This run uses the IHP SG13G2 PDK with a modified .lib file. The gates' delay, capacitance and power values were changed, so the results differ from those of the original IHP SG13G2. The other PDK files (.lef, .gds, wire RC) are unchanged.

## src/rtl/byte_feeder_pkg.sv

```systemverilog
// Shared definitions for the byte feeder: byte width, skid FIFO entry width
// (byte plus last-byte tag) and the feeder FSM state encoding.
package byte_feeder_pkg;

  localparam int unsigned BYTE_W = 8;
  // FIFO entry layout: {data[BYTE_W-1:0], last}
  localparam int unsigned FIFO_W = BYTE_W + 1;

  typedef enum logic [1:0] {
    StIdle,
    StFetch,
    StDrain,
    StDone
  } feeder_state_e;

endpackage

```

## src/rtl/byte_feeder_if.sv

```systemverilog
// Bundles the byte feeder's control, memory-read and output stream signals.
//   master : the feeder (drives read strobe/address, byte stream, busy/done)
//   slave  : the environment (drives start/params, read data, dout_ready)
interface byte_feeder_if #(
  parameter int unsigned ADDR_W = 10
) ();
  import byte_feeder_pkg::*;

  logic              start;
  logic [ADDR_W-1:0] base_addr;
  logic [ADDR_W-1:0] length;
  logic              mem_rd_en;
  logic [ADDR_W-1:0] mem_addr;
  logic [BYTE_W-1:0] mem_rdata;
  logic [BYTE_W-1:0] dout;
  logic              dout_valid;
  logic              dout_ready;
  logic              last_data;
  logic              busy;
  logic              done;

  modport master (
    input  start, base_addr, length, mem_rdata, dout_ready,
    output mem_rd_en, mem_addr, dout, dout_valid, last_data, busy, done
  );

  modport slave (
    output start, base_addr, length, mem_rdata, dout_ready,
    input  mem_rd_en, mem_addr, dout, dout_valid, last_data, busy, done
  );

endinterface

```

## src/rtl/byte_feeder_skid_fifo.sv

```systemverilog
// Two-entry skid FIFO holding {byte, last tag}. The head entry is always
// visible on data_o; count_o reports occupancy (0..2).
//   clk_i, rst_ni : clock, async active-low reset
//   push_i/data_i : write an entry (caller guarantees a free slot or a pop)
//   pop_i         : remove the head entry (caller guarantees non-empty)
//   data_o        : head entry
//   count_o       : number of entries held
module byte_feeder_skid_fifo
  import byte_feeder_pkg::*;
#(
  parameter int unsigned Width = FIFO_W
) (
  input  logic             clk_i,
  input  logic             rst_ni,
  input  logic             push_i,
  input  logic [Width-1:0] data_i,
  input  logic             pop_i,
  output logic [Width-1:0] data_o,
  output logic [1:0]       count_o
);

  logic [Width-1:0] mem_q [2];
  logic             wr_ptr_q;
  logic             rd_ptr_q;
  logic [1:0]       count_q;

  always_ff @(posedge clk_i or negedge rst_ni) begin
    if (!rst_ni) begin
      mem_q[0] <= '0;
      mem_q[1] <= '0;
      wr_ptr_q <= 1'b0;
      rd_ptr_q <= 1'b0;
      count_q  <= 2'd0;
    end else begin
      // Push into a full FIFO is only legal alongside a pop; the write lands in
      // the slot being vacated this cycle.
      if (push_i) begin
        mem_q[wr_ptr_q] <= data_i;
        wr_ptr_q        <= ~wr_ptr_q;
      end
      if (pop_i) begin
        rd_ptr_q <= ~rd_ptr_q;
      end
      count_q <= count_q + 2'(push_i) - 2'(pop_i);
    end
  end

  assign data_o  = mem_q[rd_ptr_q];
  assign count_o = count_q;

endmodule

```

## src/rtl/byte_feeder.sv

```systemverilog
// Streams a block of bytes from a synchronous-read byte memory to a consumer.
// Reads are issued only while fewer than two bytes are outstanding (in flight
// or buffered), so the two-entry skid FIFO can never overflow yet the stream
// still runs at one byte per cycle when the consumer is always ready.
//   clk           : clock
//   start_reset_n : async active-low reset, aborts any block in progress
//   bus           : start/params, memory read port, byte stream, busy/done
module byte_feeder
  import byte_feeder_pkg::*;
#(
  parameter int unsigned ADDR_W = 10
) (
  input logic          clk,
  input logic          start_reset_n,
  byte_feeder_if.master bus
);

  feeder_state_e     state_q;
  logic [ADDR_W-1:0] len_q;
  logic [ADDR_W-1:0] addr_q;
  logic [ADDR_W-1:0] rd_cnt_q;
  logic [1:0]        out_q;
  logic [1:0]        out_d;
  logic              busy_q;
  logic              done_q;
  logic              pend_valid_q;  // a read issued last cycle returns data now
  logic              pend_last_q;

  logic [FIFO_W-1:0] fifo_data;
  logic [1:0]        fifo_count;
  logic              dout_valid;
  logic              pop;
  logic              issue;
  logic              rd_last;

  assign dout_valid = (fifo_count != 2'd0);
  assign pop        = dout_valid && bus.dout_ready;
  // Issue is decided in the same cycle it is driven; counting this cycle's pop
  // is what lets two slots sustain full throughput.
  assign issue      = (state_q == StFetch) && ((out_q != 2'd2) || pop);
  assign rd_last    = (rd_cnt_q == len_q - ADDR_W'(1));
  assign out_d      = out_q + 2'(issue) - 2'(pop);

  always_ff @(posedge clk or negedge start_reset_n) begin
    if (!start_reset_n) begin
      state_q      <= StIdle;
      len_q        <= '0;
      addr_q       <= '0;
      rd_cnt_q     <= '0;
      out_q        <= 2'd0;
      busy_q       <= 1'b0;
      done_q       <= 1'b0;
      pend_valid_q <= 1'b0;
      pend_last_q  <= 1'b0;
    end else begin
      done_q       <= 1'b0;
      pend_valid_q <= issue;
      pend_last_q  <= issue && rd_last;
      out_q        <= out_d;
      if (issue) begin
        addr_q   <= addr_q + ADDR_W'(1);
        rd_cnt_q <= rd_cnt_q + ADDR_W'(1);
      end
      unique case (state_q)
        StIdle: begin
          if (bus.start) begin
            addr_q   <= bus.base_addr;
            len_q    <= bus.length;
            rd_cnt_q <= '0;
            if (bus.length == '0) begin
              state_q <= StDone;
              done_q  <= 1'b1;
            end else begin
              state_q <= StFetch;
              busy_q  <= 1'b1;
            end
          end
        end
        StFetch: begin
          if (issue && rd_last) state_q <= StDrain;
        end
        StDrain: begin
          if (pop && fifo_data[0]) begin
            state_q <= StDone;
            done_q  <= 1'b1;
            busy_q  <= 1'b0;
          end
        end
        StDone: begin
          state_q <= StIdle;
        end
        default: state_q <= StIdle;
      endcase
    end
  end

  byte_feeder_skid_fifo #(
    .Width (FIFO_W)
  ) u_skid (
    .clk_i   (clk),
    .rst_ni  (start_reset_n),
    .push_i  (pend_valid_q),
    .data_i  ({bus.mem_rdata, pend_last_q}),
    .pop_i   (pop),
    .data_o  (fifo_data),
    .count_o (fifo_count)
  );

  assign bus.mem_rd_en  = issue;
  assign bus.mem_addr   = addr_q;
  assign bus.dout       = fifo_data[FIFO_W-1:1];
  assign bus.dout_valid = dout_valid;
  assign bus.last_data  = dout_valid && fifo_data[0];
  assign bus.busy       = busy_q;
  assign bus.done       = done_q;

endmodule

```

## src/flat_wrapper.sv

```systemverilog
// flat-port wrapper written by rule: the top's interface ports become plain ports
module byte_feeder_flat import byte_feeder_pkg::*;
#(
  parameter int unsigned ADDR_W = 10
)
  (clk, start_reset_n, bus_start, bus_base_addr, bus_length, bus_mem_rdata, bus_dout_ready, bus_mem_rd_en, bus_mem_addr, bus_dout, bus_dout_valid, bus_last_data, bus_busy, bus_done);
  byte_feeder_if #(.ADDR_W(ADDR_W)) bus_i ();
  input logic clk;
  input logic start_reset_n;
  input wire logic [$bits(bus_i.start)-1:0] bus_start;
  input wire logic [$bits(bus_i.base_addr)-1:0] bus_base_addr;
  input wire logic [$bits(bus_i.length)-1:0] bus_length;
  input wire logic [$bits(bus_i.mem_rdata)-1:0] bus_mem_rdata;
  input wire logic [$bits(bus_i.dout_ready)-1:0] bus_dout_ready;
  output wire logic [$bits(bus_i.mem_rd_en)-1:0] bus_mem_rd_en;
  output wire logic [$bits(bus_i.mem_addr)-1:0] bus_mem_addr;
  output wire logic [$bits(bus_i.dout)-1:0] bus_dout;
  output wire logic [$bits(bus_i.dout_valid)-1:0] bus_dout_valid;
  output wire logic [$bits(bus_i.last_data)-1:0] bus_last_data;
  output wire logic [$bits(bus_i.busy)-1:0] bus_busy;
  output wire logic [$bits(bus_i.done)-1:0] bus_done;
  assign bus_i.start = bus_start;
  assign bus_i.base_addr = bus_base_addr;
  assign bus_i.length = bus_length;
  assign bus_i.mem_rdata = bus_mem_rdata;
  assign bus_i.dout_ready = bus_dout_ready;
  assign bus_mem_rd_en = bus_i.mem_rd_en;
  assign bus_mem_addr = bus_i.mem_addr;
  assign bus_dout = bus_i.dout;
  assign bus_dout_valid = bus_i.dout_valid;
  assign bus_last_data = bus_i.last_data;
  assign bus_busy = bus_i.busy;
  assign bus_done = bus_i.done;
  byte_feeder #(.ADDR_W(ADDR_W)) u_core (.clk(clk), .start_reset_n(start_reset_n), .bus(bus_i));
endmodule
```

## config.mk

```make
export PLATFORM = ihp-sg13g2
export DESIGN_NAME = byte_feeder_flat
export DESIGN_NICKNAME = d
export VERILOG_FILES = /design/src/rtl/byte_feeder_pkg.sv /design/src/rtl/byte_feeder_if.sv /design/src/rtl/byte_feeder_skid_fifo.sv /design/src/rtl/byte_feeder.sv /design/src/flat_wrapper.sv
export SDC_FILE = /design/constraint.sdc
export NUM_CORES = 1
export LEC_CHECK = 0
export BUFFER_PORTS_ARGS = -buffer_cell sg13g2_buf_2
export CORE_UTILIZATION = 35
export CTS_CLUSTER_DIAMETER = 150
export DETAILED_ROUTE_END_ITERATION = 16
export GPL_ROUTABILITY_DRIVEN = 0
export HOLD_SLACK_MARGIN = 0.1
export LIB_FILES = /design/modified/sg13g2_stdcell_typ_1p20V_25C.lib
export RECOVER_POWER = 50
export SYNTH_ARGS = -nofsm -noshare
export SYNTH_HDL_FRONTEND = slang
export SYNTH_HIERARCHICAL = 1
export SYNTH_SLANG_ARGS = --single-unit
export TNS_END_PERCENT = 100
```

## constraint.sdc

```tcl
create_clock -name clk -period 1.75 [get_ports clk]
set_input_delay 0.2625 -clock clk [delete_from_list [all_inputs] [get_ports clk]]
set_output_delay 0.2625 -clock clk [all_outputs]
set_load 0.02 [all_outputs]
```

## ihp-sg13g2_excerpts/config.mk

```make
# Some lines of ihp-sg13g2/config.mk
# The design's config.mk overrides what is set with ?=.
export DONT_USE_CELLS += \
sg13g2_lgcp_1 \
sg13g2_sighold \
sg13g2_slgcp_1 \
sg13g2_dfrbp_2
export MIN_ROUTING_LAYER    ?= Metal2
export MAX_ROUTING_LAYER    ?= Metal5
```

## ihp-sg13g2_excerpts/tech.lef

```lef
# Some lines of ihp-sg13g2/lef/sg13g2_tech.lef
LAYER Metal1
  TYPE ROUTING ;
  DIRECTION HORIZONTAL ;
  PITCH 0.42 ;
  WIDTH 0.16 ;
END Metal1
LAYER Metal2
  TYPE ROUTING ;
  DIRECTION VERTICAL ;
  PITCH 0.48 ;
  WIDTH 0.20 ;
END Metal2
LAYER Metal3
  TYPE ROUTING ;
  DIRECTION HORIZONTAL ;
  PITCH 0.42 ;
  WIDTH 0.20 ;
END Metal3
LAYER Metal4
  TYPE ROUTING ;
  DIRECTION VERTICAL ;
  PITCH 0.48 ;
  WIDTH 0.20 ;
END Metal4
LAYER Metal5
  TYPE ROUTING ;
  DIRECTION HORIZONTAL ;
  PITCH 0.42 ;
  WIDTH 0.20 ;
END Metal5
# Some lines of ihp-sg13g2/lef/sg13g2_stdcell.lef
SITE CoreSite
  CLASS CORE ;
  SIZE 0.48 BY 3.78 ;
END CoreSite
```

## ihp-sg13g2_excerpts/setRC.tcl

```tcl
# Some lines of ihp-sg13g2/setRC.tcl
# Resistance in kohm and capacitance in pF, per um of wire. Final timing uses extracted values instead.
set_layer_rc -layer Metal2 -resistance 2.53519E-03 -capacitance 1.69121E-04
set_layer_rc -layer Metal3 -resistance 1.54329E-03 -capacitance 1.82832E-04
set_layer_rc -layer Metal4 -resistance 6.31424E-04 -capacitance 1.66454E-04
set_layer_rc -layer Metal5 -resistance 6.84051E-04 -capacitance 8.57431E-05
set_wire_rc -signal -resistance 2.07259E-03 -capacitance 1.73072E-04
set_wire_rc -clock -resistance 2.48603E-03 -capacitance 1.44812E-04
```

## ihp-sg13g2_excerpts/modified/cells.lib

```liberty
/* Modified .lib (not the original IHP SG13G2 values) */
/* An excerpt, not the whole library; the values are the modified ones that the flow read. It holds,
   for a selection of cell families, the type with the most instances after synthesis of run 1. Some
   cells of the worst setup path after synthesis of run 1 are included. Some of that path's arcs
   have their delay table, with only the index points near the path's slews and loads. Of an arc's
   conditions, only those that set its delay on the path are kept. The other tables are samples, cut
   to their first index points. Other cells, attributes and tables are omitted. */
/* /design/modified/sg13g2_stdcell_typ_1p20V_25C.lib (modified) */
library (sg13g2_stdcell_typ_1p20V_25C) {
  delay_model : table_lookup;
  capacitive_load_unit (1,pf);
  leakage_power_unit : "1pW";
  time_unit : "1ns";
  voltage_unit : "1V";
  nom_voltage : 1.2;
  power_lut_template (POWER_7x7ds1) {
    variable_1 : input_transition_time;
    variable_2 : total_output_net_capacitance;
  }
  lu_table_template (TIMING_DELAY_7x7ds1) {
    variable_1 : input_net_transition;
    variable_2 : total_output_net_capacitance;
  }
  power_lut_template (passive_POWER_7x1ds1) {
    variable_1 : input_transition_time;
  }
  cell (sg13g2_a21o_1) {
    area : 12.7008;
    pin (X) {
      direction : "output";
      function : "((A1*A2)+B1)";
      timing () {
        related_pin : "A1";
        timing_sense : positive_unate;
        timing_type : combinational;
        when : "!B1";
        cell_fall (TIMING_DELAY_7x7ds1) {
          index_1 ("0.0966, 0.174");
          index_2 ("0.001, 0.0234");
          values ( \
            "0.174337, 0.266309", \
            "0.203064, 0.297556" \
          );
        }
      }
    }
    pin (A1) {
      direction : "input";
      capacitance : 0.00255453;
    }
    pin (A2) {
      direction : "input";
      capacitance : 0.0026389;
    }
    pin (B1) {
      direction : "input";
      capacitance : 0.00247373;
    }
  }
  cell (sg13g2_a21oi_1) {
    area : 9.072;
    cell_leakage_power : 129.359;
    pin (Y) {
      direction : "output";
      function : "!((A1*A2)+B1)";
    }
    pin (A1) {
      direction : "input";
      capacitance : 0.00283308;
    }
    pin (A2) {
      direction : "input";
      capacitance : 0.00286652;
    }
    pin (B1) {
      direction : "input";
      capacitance : 0.00270559;
    }
  }
  cell (sg13g2_and2_1) {
    area : 9.072;
    cell_leakage_power : 156.875;
    pin (X) {
      direction : "output";
      function : "(A*B)";
      timing () {
        related_pin : "A";
        timing_sense : positive_unate;
        timing_type : combinational;
        cell_rise (TIMING_DELAY_7x7ds1) {
          index_1 ("0.0186, 0.0966");
          index_2 ("0.001, 0.0234");
          values ( \
            "0.0669605, 0.136433", \
            "0.0994721, 0.169927" \
          );
        }
      }
    }
    pin (A) {
      direction : "input";
      capacitance : 0.00261884;
    }
    pin (B) {
      direction : "input";
      capacitance : 0.0026122;
    }
  }
  cell (sg13g2_buf_1) {
    area : 7.2576;
    cell_leakage_power : 103.698;
    pin (X) {
      direction : "output";
      function : "A";
    }
    pin (A) {
      direction : "input";
      capacitance : 0.00208232;
    }
  }
  cell (sg13g2_buf_4) {
    area : 14.5152;
    pin (X) {
      direction : "output";
      function : "A";
      timing () {
        related_pin : "A";
        timing_sense : positive_unate;
        timing_type : combinational;
        cell_fall (TIMING_DELAY_7x7ds1) {
          index_1 ("0.0186, 0.0966");
          index_2 ("0.001, 0.0936");
          values ( \
            "0.114898, 0.233029", \
            "0.183715, 0.303701" \
          );
        }
      }
    }
    pin (A) {
      direction : "input";
      capacitance : 0.00340598;
    }
  }
  cell (sg13g2_dfrbpq_1) {
    area : 48.9888;
    cell_leakage_power : 602.409;
    pin (Q) {
      direction : "output";
      function : "IQ";
      timing () {
        related_pin : "CLK";
        timing_sense : non_unate;
        timing_type : rising_edge;
        cell_rise (TIMING_DELAY_7x7ds1) {
          index_1 ("0.0186, 0.0966");
          index_2 ("0.001, 0.0234");
          values ( \
            "0.246973, 0.350058", \
            "0.306335, 0.410329" \
          );
        }
      }
    }
    pin (CLK) {
      direction : "input";
      capacitance : 0.00199417;
      internal_power () {
        rise_power (passive_POWER_7x1ds1) {
          index_1 ("0.0186, 0.0966");
          values ( \
            "0.0121515, 0.0117266" \
          );
        }
      }
    }
    pin (D) {
      direction : "input";
      capacitance : 0.00102213;
    }
    pin (RESET_B) {
      direction : "input";
      capacitance : 0.0036624;
    }
    ff (IQ,IQN) {
      clear : "RESET_B'";
      clocked_on : "CLK";
      next_state : "D";
    }
  }
  cell (sg13g2_inv_1) {
    area : 5.4432;
    cell_leakage_power : 71.1936;
    pin (Y) {
      direction : "output";
      function : "!(A)";
      timing () {
        related_pin : "A";
        timing_sense : negative_unate;
        timing_type : combinational;
        cell_rise (TIMING_DELAY_7x7ds1) {
          index_1 ("0.0186, 0.0966, 0.174");
          index_2 ("0.001, 0.0234");
          values ( \
            "0.0310527, 0.128194", \
            "0.0601484, 0.192342", \
            "0.0746835, 0.243155" \
          );
        }
      }
    }
    pin (A) {
      direction : "input";
      capacitance : 0.00223661;
    }
  }
  cell (sg13g2_mux2_1) {
    area : 18.144;
    cell_leakage_power : 179.827;
    pin (X) {
      direction : "output";
      function : "(!S*A0)+(S*A1)";
      timing () {
        related_pin : "A0";
        timing_sense : positive_unate;
        timing_type : combinational;
        cell_rise (TIMING_DELAY_7x7ds1) {
          index_1 ("0.0186, 0.0966");
          index_2 ("0.001, 0.0234, 0.039");
          values ( \
            "0.130641, 0.247419, 0.320821", \
            "0.189366, 0.306694, 0.380256" \
          );
        }
      }
      internal_power () {
        related_pin : "S";
        rise_power (POWER_7x7ds1) {
          index_1 ("0.0186, 0.0966, 0.174");
          index_2 ("0.001, 0.0234");
          values ( \
            "0.0122536, 0.0127674", \
            "0.0121303, 0.0126181", \
            "0.0120882, 0.0124804" \
          );
        }
      }
    }
    pin (A0) {
      direction : "input";
      capacitance : 0.00272494;
    }
    pin (A1) {
      direction : "input";
      capacitance : 0.00282692;
    }
    pin (S) {
      direction : "input";
      capacitance : 0.0049493;
    }
  }
  cell (sg13g2_nand2_1) {
    area : 7.2576;
    cell_leakage_power : 60.1217;
    pin (Y) {
      direction : "output";
      function : "!(A*B)";
    }
    pin (A) {
      direction : "input";
      capacitance : 0.00300137;
    }
    pin (B) {
      direction : "input";
      capacitance : 0.00309724;
    }
  }
  cell (sg13g2_nand4_1) {
    area : 10.8864;
    pin (Y) {
      direction : "output";
      function : "!(A*B*C*D)";
      timing () {
        related_pin : "D";
        timing_sense : negative_unate;
        timing_type : combinational;
        cell_fall (TIMING_DELAY_7x7ds1) {
          index_1 ("0.174, 0.3294");
          index_2 ("0.001, 0.0234");
          values ( \
            "0.22517, 0.557916", \
            "0.271432, 0.630147" \
          );
        }
      }
    }
    pin (A) {
      direction : "input";
      capacitance : 0.00298587;
    }
    pin (B) {
      direction : "input";
      capacitance : 0.00313075;
    }
    pin (C) {
      direction : "input";
      capacitance : 0.00315023;
    }
    pin (D) {
      direction : "input";
      capacitance : 0.00311931;
    }
  }
  cell (sg13g2_nor2_1) {
    area : 7.2576;
    cell_leakage_power : 75.4604;
    pin (Y) {
      direction : "output";
      function : "!(A+B)";
    }
    pin (A) {
      direction : "input";
      capacitance : 0.0022501;
    }
    pin (B) {
      direction : "input";
      capacitance : 0.0021601;
    }
  }
  cell (sg13g2_nor2_2) {
    area : 10.8864;
    pin (Y) {
      direction : "output";
      function : "!(A+B)";
      timing () {
        related_pin : "B";
        timing_sense : negative_unate;
        timing_type : combinational;
        cell_rise (TIMING_DELAY_7x7ds1) {
          index_1 ("0.0966, 0.174, 0.3294");
          index_2 ("0.001, 0.0234");
          values ( \
            "0.0629336, 0.162555", \
            "0.0758181, 0.197168", \
            "0.0936867, 0.250096" \
          );
        }
      }
    }
    pin (A) {
      direction : "input";
      capacitance : 0.00429446;
    }
    pin (B) {
      direction : "input";
      capacitance : 0.0041472;
    }
  }
  cell (sg13g2_o21ai_1) {
    area : 9.072;
    cell_leakage_power : 106.378;
    pin (Y) {
      direction : "output";
      function : "!((A1+A2)*B1)";
      timing () {
        related_pin : "A1";
        timing_sense : negative_unate;
        timing_type : combinational;
        cell_fall (TIMING_DELAY_7x7ds1) {
          index_1 ("0.0966, 0.174");
          index_2 ("0.001, 0.0234, 0.039");
          values ( \
            "0.112747, 0.271895, 0.372272", \
            "0.138424, 0.317699, 0.422042" \
          );
        }
      }
    }
    pin (A1) {
      direction : "input";
      capacitance : 0.00259609;
    }
    pin (A2) {
      direction : "input";
      capacitance : 0.00257226;
    }
    pin (B1) {
      direction : "input";
      capacitance : 0.00247142;
    }
  }
  cell (sg13g2_or3_1) {
    area : 12.7008;
    cell_leakage_power : 143.869;
    pin (X) {
      direction : "output";
      function : "(A+B+C)";
      timing () {
        related_pin : "A";
        timing_sense : positive_unate;
        timing_type : combinational;
        cell_rise (TIMING_DELAY_7x7ds1) {
          index_1 ("0.0186, 0.0966, 0.174");
          index_2 ("0.001, 0.0234");
          values ( \
            "0.0929612, 0.190364", \
            "0.151836, 0.249807", \
            "0.191864, 0.291407" \
          );
        }
      }
    }
    pin (A) {
      direction : "input";
      capacitance : 0.0025164;
    }
    pin (B) {
      direction : "input";
      capacitance : 0.0024518;
    }
    pin (C) {
      direction : "input";
      capacitance : 0.00233099;
    }
  }
  cell (sg13g2_xor2_1) {
    area : 14.5152;
    cell_leakage_power : 197.754;
    pin (X) {
      direction : "output";
      function : "(A^B)";
      timing () {
        related_pin : "B";
        timing_sense : positive_unate;
        timing_type : combinational;
        when : "!A";
        cell_fall (TIMING_DELAY_7x7ds1) {
          index_1 ("0.0966, 0.174, 0.3294, 0.6408");
          index_2 ("0.001, 0.0234");
          values ( \
            "0.154806, 0.240857", \
            "0.184138, 0.272354", \
            "0.225722, 0.318245", \
            "0.280503, 0.382437" \
          );
        }
      }
      internal_power () {
        related_pin : "B";
        rise_power (POWER_7x7ds1) {
          index_1 ("0.0186, 0.0966, 0.174");
          index_2 ("0.001, 0.0234");
          values ( \
            "0.0116518, 0.0109653", \
            "0.0105092, 0.0104181", \
            "0.0102539, 0.0102887" \
          );
        }
      }
    }
    pin (A) {
      direction : "input";
      capacitance : 0.00511329;
    }
    pin (B) {
      direction : "input";
      capacitance : 0.00457069;
    }
  }
}
```

Results with the modified .lib:
* The excerpt's cells in the synthesized netlist of run 1
** Cells by type
- dfrbpq_1 :: number 60, area 2939.3 um^2
- mux2_1 :: number 41, area 743.9 um^2
- nand2_1 :: number 20, area 145.2 um^2
- o21ai_1 :: number 19, area 172.4 um^2
- xor2_1 :: number 18, area 261.3 um^2
- nor2_1 :: number 14, area 101.6 um^2
- inv_1 :: number 5, area 27.2 um^2
- nand4_1 :: number 4, area 43.5 um^2
- a21oi_1 :: number 4, area 36.3 um^2
- buf_1 :: number 4, area 29.0 um^2
- and2_1 :: number 3, area 27.2 um^2
- a21o_1 :: number 2, area 25.4 um^2
- or3_1 :: number 2, area 25.4 um^2
- nor2_2 :: number 2, area 21.8 um^2
- buf_4 :: number 1, area 14.5 um^2
- other types (18) :: number 66, area 762.0 um^2
- all cells :: number 265, area 5376.0 um^2

* Cell delays on the worst setup path before layout of run 1
Ideal clock, no wire load.
** Launch
- Kind :: flip-flop to flip-flop
- Launch clock arrival :: 0.0000 ns
** Arc by arc
- dfrbpq_1 :: arc CLK->Q, edge in and out rise->rise, slew at the input 0.0000 ns, fanout 5, load 0.0152 pF, cell delay 0.2979 ns
- o21ai_1 :: arc A1->Y, edge in and out rise->fall, slew at the input 0.1130 ns, fanout 4, load 0.0093 pF, cell delay 0.1785 ns
- a21o_1 :: arc A1->X, edge in and out fall->fall, slew at the input 0.1254 ns, fanout 1, load 0.0033 pF, cell delay 0.1944 ns
- buf_4 :: arc A->X, edge in and out fall->fall, slew at the input 0.0418 ns, fanout 5, load 0.0304 pF, cell delay 0.1730 ns
- nor3_2 :: arc A->Y, edge in and out fall->rise, slew at the input 0.0706 ns, fanout 4, load 0.0142 pF, cell delay 0.1783 ns
- nand4_1 :: arc D->Y, edge in and out rise->fall, slew at the input 0.1760 ns, fanout 1, load 0.0045 pF, cell delay 0.2778 ns
- xor2_1 :: arc B->X, edge in and out fall->fall, slew at the input 0.1851 ns, fanout 1, load 0.0040 pF, cell delay 0.1991 ns
- nor2_2 :: arc B->Y, edge in and out fall->rise, slew at the input 0.1007 ns, fanout 1, load 0.0010 pF, cell delay 0.0637 ns
** At the end point
- Arrival :: 1.5627 ns
- Required time :: 1.5530 ns
- Path slack :: -0.0097 ns

Results with the modified .lib:
==> results of run 1 <==
metal layers:
metal,up-vias,global-route usage,wire length (µm)
Metal1,1303,-,-
Metal4,0,0,103
Metal2,1084,0.1484,5734
Metal3,16,0.08785,4387
Metal5,-,0,0
metrics by stage:
stage / area [µm²] / util / instances / setup TNS (ps)
3_5_place_dp: 6325 / 0.4239 / 369 / -333.0
2_1_floorplan: 5376 / - / 265 / 0
5_1_grt: 7542 / 0.5055 / 432 / -9312
3_3_place_gp: 6325 / 0.4239 / 369 / -37.28
6_report: 7542 / 0.5055 / 432 / -5405
4_1_cts: 7390 / 0.4953 / 424 / -5738
logic make-up (layout without fill, tap and decap cells):
logic type | Yosys count | count (layout)
AO/OA/AOI/OAI | 26 | 26
buffers and inverters | 14 | 181
AND/OR/NAND/NOR | 92 | 92
flip-flops | 60 | 60
XOR/XNOR | 32 | 32
multiplexers | 41 | 41
placed cells by master, fill, tap and decap left out, types with 18 or more instances in the layout:
cell type      instances
buf_2                 56
xor2_1                18
mux2_1                41
o21ai_1               19
buf_8                 26
buf_1                 58
dlygate4sd3_1         30
nand2_1               19
dfrbpq_1              59
worst max path at each step:
stage                                   endpoint                               start  slack, ps
finish                             bus_mem_rd_en  u_core/u_skid/count_o[0]$_DFF_PN0_       -310
detailed placement  u_core/rd_cnt_q[8]$_DFF_PN0_                      bus_dout_ready       -100
CTS                                bus_mem_rd_en  u_core/u_skid/count_o[0]$_DFF_PN0_       -330
global placement    u_core/rd_cnt_q[9]$_DFF_PN0_                      bus_dout_ready        -20
floorplan           u_core/rd_cnt_q[9]$_DFF_PN0_  u_core/u_skid/count_o[0]$_DFF_PN0_         30
global route                       bus_mem_rd_en  u_core/u_skid/count_o[0]$_DFF_PN0_       -450
flip-flops by register name, summed over array words and instances, names as in the netlist:
register / count
u_core/u_skid/wr_ptr_q: 1
u_core/rd_cnt_q: 10
u_core/u_skid/rd_ptr_q: 1
u_core/state_q: 2
u_core/pend_last_q: 1
u_core/bus.busy: 1
u_core/u_skid/count_o: 2
u_core/len_q: 10
u_core/out_q: 2
u_core/bus.mem_addr: 10
u_core/u_skid/mem_q: 18
u_core/bus.done: 1
u_core/pend_valid_q: 1
worst max-delay path, cell delays in order (launching register included):
cell	delay [ps]
dfrbpq_1	310
o21ai_1	200
a21o_2	280
inv_8	60
buf_16	140
buf_16	140
final cells by class:
class / instances / area [µm²]
Clock buffer: 21 / 420.9
Fill cell: 830 / 7379
Inverter: 6 / 47.17
Multi-Input combinational cell: 191 / 2326
Sequential cell: 60 / 2941
Timing Repair Buffer: 154 / 1807
where the power goes:
| group | switching, mW | internal [mW] |
|---|---|---|
| sequential | 0.282 | 2.93 |
| combinational | 0.897 | 1.82 |
| clock | 0.335 | 0.966 |
| total | 1.51 | 5.71 |
timing repair:
action,CTS,global route
hold buffers,30,0
pin swaps,4,10
setup buffers,4,8
endpoints found under the setup margin,21,37
endpoints found under the hold margin,40,0
resized for setup,13,17
==> impl_metrics.ini, run 1 <==
[outcome]
status = complete, but fails checks
violations = max-fanout violations, negative setup slack

[clocking]
clock_latency_ps = 650
cts_max_path_buffers = 2
cts-root-buf = buf_4
clkSinkCount = 60
clk_pin_slew_ps = 70
htree_levels = 4
tritoncts = done
numCtsBuffers = 17

[synthesis]
synth.area.mux_share = 0.1384
synth_nets = 297
ys_top_cells_by_count = dfrbpq_1, mux2_1, nand2_1
synthFlopType = dfrbpq_1
ys_seq_area_frac = 0.5467
yosysMostFrequentCell = dfrbpq_1
synth-compound-area-share = 0.04556
ys_ff_latch = 60
netlist_area_um2 = 5376
yosys.area_share.simple = 0.1586
synth_comb_area_leader = simple AND/OR/NAND/NOR gates
synth-xor-area-share = 0.08640
synth_top_area_frac = 0.5467
synth_warnings = 5
synthTopCellsByArea = dfrbpq_1, mux2_1, xor2_1
synth_area_leader_cell = dfrbpq_1
syn_area_per_cell_um2 = 20.29
post_synth_num_cell_types = 33
syn_inst = 265

[global_route]
track_usage = 0.05722
grt_max_degree = 17
overflow = 0
grt_pass1_vias = 2586
grt_pass1_wl_um = 16470
grt_antenna_before_repair = 0

[worst_setup_path]
critPathCaptureType = output port
r2r_end = u_core/rd_cnt_q[9]$_DFF_PN0_
r2r_slack_ps = -260
worstSetupPathType = register to output port
r2r-start = u_core/state_q[1]$_DFFE_PN0P_
critPathMaxFanout = 2
reg2regPathDepth = 7
cp.required_ps = 1490
cp.arrival_ps = 1800
start_kind = register

[die]
die_y_um = 158.9
initial_core_util = 0.3603
die_area_um2 = 25260
core_area_um2 = 14920
die_width_um = 158.9
tap-cell-count = 0
ios = 55
rows = 32

[sta]
hold_viol_final = 0
postLayoutSetupSlackWorst_ps = -313.2
rsz0062_at_grt = true
layout_min_cycle_time_ps = 2063
drv_fanout = 1
setup_violations = 32
final.period_utilization = 1.179
worst_pin_slew_ps = 355.5
fmax_ghz = 0.4847
skew_ps = 8.199
final.hold.worst_slack_ps = 160.7
relSlewSlack = 0.8582
maxSlewViolCount = 0

[worst_hold_path]
hold_end = u_core/bus.done$_DFF_PN0_
hold_class = input port to register
hp-start = bus_dout_ready
min_delay_path_depth = 4

[routing]
vias = 2403
route.final.wire_length_um = 10230
drt_iter0_drc = 92
antenna_left = 0
drc_errors = 0
avgViaCountPerCell = 5.563
dr.pass1.iters = 4
wl_per_cell_um = 23.67

[power_and_ir_drop]
power_density_nw_per_um2 = 958.2
vdd_drop_max_mv = 13.43
p_leak_nw = 399.0
power_mw = 7.227

[flow_run]
cap_violations = 0

[final_layout]
syn_to_final_growth_pct = 40.30
fin_nets = 462
diodes = 0
drive_gt1_frac = 0.2338

[placement]
port_buffers = 54
dp_slack_ps = -102.8
post-dp-hpwl_um = 7251
(Power assumes the default switching activity.)
==> run 2: changes to the inputs <==
--- a/config.mk
+++ b/config.mk
@@ -12,7 +12,8 @@
 export GPL_ROUTABILITY_DRIVEN = 0
 export HOLD_SLACK_MARGIN = 0.1
 export LIB_FILES = /design/modified/sg13g2_stdcell_typ_1p20V_25C.lib
-export RECOVER_POWER = 50
+export RECOVER_POWER = 100
+export SKIP_CTS_REPAIR_TIMING = 1
 export SYNTH_ARGS = -nofsm -noshare
 export SYNTH_HDL_FRONTEND = slang
 export SYNTH_HIERARCHICAL = 1
Results with the modified .lib:
==> run 2 against run 1 <==
Against the previous run:
- register-to-register slack got worse by 50 ps
- clock power barely moved
- setup slack got worse by 15 ps
- core utilization did not move
- cell area did not move
- critical path depth did not move
- largest power group unchanged
- sequential cell count did not move
- worst hold slack got worse by 15 ps
- the flow still finishes with violations (max-fanout violations, negative setup slack)
==> impl_metrics.ini, run 2 (synthesis gave the netlist of run 1 again) <==
[global_route]
grt.metal2_usage = 0.1373
use_metal3 = 0.08623
top_usage_layer = Metal2
grt_max_degree = 17
grt_pass1_vias = 2444
grt_pass1_wl_um = 15570
use_metal4 = 0
grt_antenna_before_repair = 0
track_usage = 0.05436
overflow = 0

[final_layout]
fin_nets = 460
final_common_cell = buf_1
fillers = 824
diodes = 0
largest_reg_flops = 18
drive_gt1_frac = 0.2349
syn_to_final_growth_pct = 40.30
top_register = u_core/u_skid/mem_q
mostFrequentLayoutCells = buf_1, dfrbpq_1, buf_2

[sta]
hold_viol_final = 0
final.period_utilization = 1.188
maxSlewViolCount = 0
drv_fanout = 1
worst_pin_slew_ps = 374.9
skew_ps = 7.797
postLayoutSetupSlackWorst_ps = -328.2
fmax_ghz = 0.4812
final.hold.worst_slack_ps = 146.0
setup_violations = 27
layout_min_cycle_time_ps = 2078
relSlewSlack = 0.8505
rsz0062_at_grt = true

[clocking]
clock_latency_ps = 650
numCtsBuffers = 17
cts_max_path_buffers = 2
cts-root-buf = buf_4
clkSinkCount = 60
clk_pin_slew_ps = 70
htree_levels = 4
tritoncts = done

[die]
initial_core_util = 0.3603
tap-cell-count = 0
core_area_um2 = 14920
ios = 55
die_y_um = 158.9
rows = 32
die_width_um = 158.9
die_area_um2 = 25260

[flow_run]
cap_violations = 0

[worst_setup_path]
critPathMaxFanout = 4
critPathCaptureType = output port
r2r_end = u_core/rd_cnt_q[2]$_DFF_PN0_
cp.arrival_ps = 1820
cp.required_ps = 1490
r2r-start = u_core/state_q[1]$_DFFE_PN0P_
reg2regPathDepth = 9
worstSetupPathType = register to output port
start_kind = register
r2r_slack_ps = -310

[worst_hold_path]
hold_end = u_core/bus.done$_DFF_PN0_
hp-start = bus_length[2]
hold_class = input port to register
min_delay_path_depth = 4

[power_and_ir_drop]
p_leak_nw = 400.2
vdd_drop_max_mv = 13.42
power_density_nw_per_um2 = 959.7
power_mw = 7.238

[routing]
vias = 2356
drt_iter0_drc = 100
antenna_left = 0
route.final.wire_length_um = 9786
dr.pass1.iters = 4
avgViaCountPerCell = 5.479
wl_per_cell_um = 22.76
drc_errors = 0

[outcome]
status = complete, but fails checks
violations = max-fanout violations, negative setup slack

[placement]
port_buffers = 54
post-dp-hpwl_um = 7251
==> run 2: cell type report <==
class,instances,area (µm²),share of cell area
timing repair buffer,152,1785,0.2367
multi-input combinational,191,2348,0.3113
sequential,60,2943,0.3902
inverter,6,45.36,0.006014
clock buffer,21,420.9,0.05581
==> run 2: how the worst max path moves through the flow <==
stage | from | slack [ps] | to | cells past startpoint
4_1_cts | u_core/u_skid/count_o[0]$_DFF_PN0_ | -610 | bus_mem_rd_en | 5
6_report | u_core/u_skid/count_o[0]$_DFF_PN0_ | -330 | bus_mem_rd_en | 5
2_1_floorplan | u_core/u_skid/count_o[0]$_DFF_PN0_ | 30 | u_core/rd_cnt_q[9]$_DFF_PN0_ | 7
3_5_place_dp | bus_dout_ready | -100 | u_core/rd_cnt_q[8]$_DFF_PN0_ | 7
3_3_place_gp | bus_dout_ready | -20 | u_core/rd_cnt_q[9]$_DFF_PN0_ | 7
5_1_grt | u_core/u_skid/count_o[0]$_DFF_PN0_ | -460 | bus_mem_rd_en | 5
==> run 2: routing by layer <==
layer	wire, µm	part of all wire	vias to the layer above
Metal5	0	0	-
Metal4	66	0.0067	0
Metal3	4237	0.43	14
Metal2	5482	0.56	1046
Metal1	-	-	1296
==> run 2: worst max-delay path, cell delays in order, from the launching register on <==
cell and delay, ps:
dfrbpq_1 310, o21ai_1 200, a21o_2 290, inv_8 70
buf_16 150, buf_16 140
==> run 2: power by group <==
part | switching (mW) | internal, mW | total, mW
Sequential | 0.282 | 2.93 | 3.22
Combinational | 0.879 | 1.84 | 2.72
Clock | 0.335 | 0.966 | 1.30
==> run 2: through the flow <==
stage          cell area [µm²]  setup slack [ps]  instances  utilization  setup TNS, ps
6_report                  7542            -328.2        430       0.5055          -4637
5_1_grt                   7542            -462.0        430       0.5055          -8127
4_1_cts                   6746            -606.2        390       0.4521          -5444
3_5_place_dp              6325            -102.8        369       0.4239         -333.0
3_3_place_gp              6325            -18.05        369       0.4239         -37.28
2_1_floorplan             5376             28.77        265            -              0
==> run 3: changes to the inputs <==
--- a/config.mk
+++ b/config.mk
@@ -6,14 +6,16 @@
 export NUM_CORES = 1
 export LEC_CHECK = 0
 export BUFFER_PORTS_ARGS = -buffer_cell sg13g2_buf_2
+export CELL_PAD_IN_SITES_DETAIL_PLACEMENT = 0
+export CELL_PAD_IN_SITES_GLOBAL_PLACEMENT = 1
 export CORE_UTILIZATION = 35
 export CTS_CLUSTER_DIAMETER = 150
 export DETAILED_ROUTE_END_ITERATION = 16
 export GPL_ROUTABILITY_DRIVEN = 0
 export HOLD_SLACK_MARGIN = 0.1
 export LIB_FILES = /design/modified/sg13g2_stdcell_typ_1p20V_25C.lib
+export PLACE_DENSITY_LB_ADDON = 0.1
 export RECOVER_POWER = 100
-export SKIP_CTS_REPAIR_TIMING = 1
 export SYNTH_ARGS = -nofsm -noshare
 export SYNTH_HDL_FRONTEND = slang
 export SYNTH_HIERARCHICAL = 1
Results with the modified .lib:
==> run 3 against run 2 <==
Against the previous run:
- the flow still finishes with violations (max-fanout violations, negative setup slack)
- setup slack improved by 70 ps
- register-to-register slack improved by 80 ps
- clock-buffer cell count did not move
- total power fell by 0.47%
- maximum frequency rose by 3.5%
- wire length rose by 1.0%
- sequential cell count did not move
- sequential share of layout area rose by 0.11 points
- clock skew fell by 3.5 ps
- critical path type unchanged
- highest routed layer unchanged
==> impl_metrics.ini, run 3 (synthesis gave the netlist of run 1 again) <==
[outcome]
status = complete, but fails checks
violations = max-fanout violations, negative setup slack

[worst_setup_path]
cp.required_ps = 1490
crit_path_start = u_core/u_skid/count_o[0]$_DFF_PN0_
cp.arrival_ps = 1750
critPathBufInv = 3
critPathMaxFanout = 2
crit_family = compound AO/OA/AOI/OAI gates
critPathCaptureType = output port
cp_slowest_stage_delay_ps = 300
crit_path_cell_trace = o21ai_1 > a21o_2 > inv_8 > buf_16 > buf_16
worstSetupPathType = register to output port
start_kind = register
crit_slowest_cell = dfrbpq_1
crit_top_cell = buf_16
r2r-start = u_core/state_q[1]$_DFFE_PN0P_

[power_and_ir_drop]
power_density_nw_per_um2 = 957.2
vdd_drop_max_mv = 10.74
power_mw = 7.204
p_leak_nw = 395.9

[final_layout]
multi_input_area_um2 = 2322
utilization = 0.5044
fin_nets = 464
diodes = 0
syn_to_final_growth_pct = 39.99
finalNonFillerCells = 434
final_common_cell = buf_1
top_register = u_core/u_skid/mem_q
mostFrequentLayoutCells = buf_1, dfrbpq_1, buf_2
largest_reg_flops = 18
regArea_um2 = 2945
fillers = 854
drive_gt1_frac = 0.2281

[sta]
finalSetupTns_ps = -5551
rsz0062_at_grt = true
worst_pin_slew_ps = 348.8
skew_ps = 4.309
relSlewSlack = 0.8609
setup_violations = 54
maxSlewViolCount = 0
final.period_utilization = 1.148
final.hold.worst_slack_ps = 92.49
drv_fanout = 1
postLayoutSetupSlackWorst_ps = -258.4
layout_min_cycle_time_ps = 2008
hold_viol_final = 0
fmax_ghz = 0.4979

[die]
core_area_um2 = 14920
die_area_um2 = 25260
rows = 32
tap-cell-count = 0
die_y_um = 158.9
initial_core_util = 0.3603
die_width_um = 158.9
ios = 55

[clocking]
clkSinkCount = 60
tritoncts = done
cts-root-buf = buf_4
cts_max_path_buffers = 2
htree_levels = 4
clk_pin_slew_ps = 70
numCtsBuffers = 17
clock_latency_ps = 640

[global_route]
grt_max_degree = 17
track_usage = 0.05660
grt_pass1_vias = 2615
use_metal3 = 0.08975
overflow = 0
grt.metal2_usage = 0.1430
grt_pass1_wl_um = 16240
grt_antenna_before_repair = 0
use_metal4 = 0
top_usage_layer = Metal2

[routing]
avgViaCountPerCell = 5.332
drt_iter0_drc = 82
dr.pass1.iters = 4
route.final.wire_length_um = 9888
vias = 2314
drc_errors = 0
antenna_left = 0
wl_per_cell_um = 22.78

[worst_hold_path]
hold_class = input port to register
hp-start = bus_dout_ready

[flow_run]
cap_violations = 0

[placement]
place_inst = 372
port_buffers = 54
post-dp-hpwl_um = 7321
## run 3: worst reg2reg max path, stage delays in order (launching register included)
cell and delay, ps:
dfrbpq_2 310, nand2b_2 200, a21o_2 260, buf_2 220
nor2_2 180, nand3_1 220, xor2_1 190, o21ai_1 170
## run 3: area by class of cell
type                    instances  area share
flip-flops and latches         60      0.3913
repair buffers                156      0.2382
inverters                       6    0.006027
clock buffers                  21     0.05593
multi-input cells             191      0.3086
## run 3: stage by stage
stage,setup WS (ps),instance area (µm²)
finish,-258.4,7526
global placement,-111.7,6323
detailed placement,-120.2,6323
global route,-422.1,7526
floorplan,28.77,5376
CTS,-323.6,7386
## run 3: what timing repair did
action	4_1_cts	5_1_grt
hold buffers	30	0
setup buffers	4	7
setup endpoints to repair	33	49
gates resized for setup	12	27
hold endpoints to repair	41	0
pin swaps	4	13
## run 3: power by group
| part | internal, mW | switching (mW) |
|---|---|---|
| Combinational | 1.83 | 0.895 |
| Sequential | 2.93 | 0.249 |
| Clock | 0.963 | 0.331 |
## run 3: path summary, 6_finish.rpt
check,endpoint,slack [ps],cells past startpoint
max in group asynchronous,u_core/u_skid/mem_q[17]$_DFFE_PN0P_,-50,4
worst max-delay path,bus_mem_rd_en,-260,5
worst max register to register,u_core/bus.mem_addr[5]$_DFF_PN0_,-230,7
worst min register to register,u_core/u_skid/wr_ptr_q$_DFFE_PN0P_,460,1
min in group asynchronous,u_core/bus.mem_addr[2]$_DFF_PN0_,880,2
worst min-delay path,u_core/bus.done$_DFF_PN0_,90,3
## run 3: per-layer routing
layer | share of wire | wire [µm]
Metal2 | 0.55 | 5469
Metal3 | 0.45 | 4408
Metal4 | 0.0010 | 10
Metal5 | 0 | 0
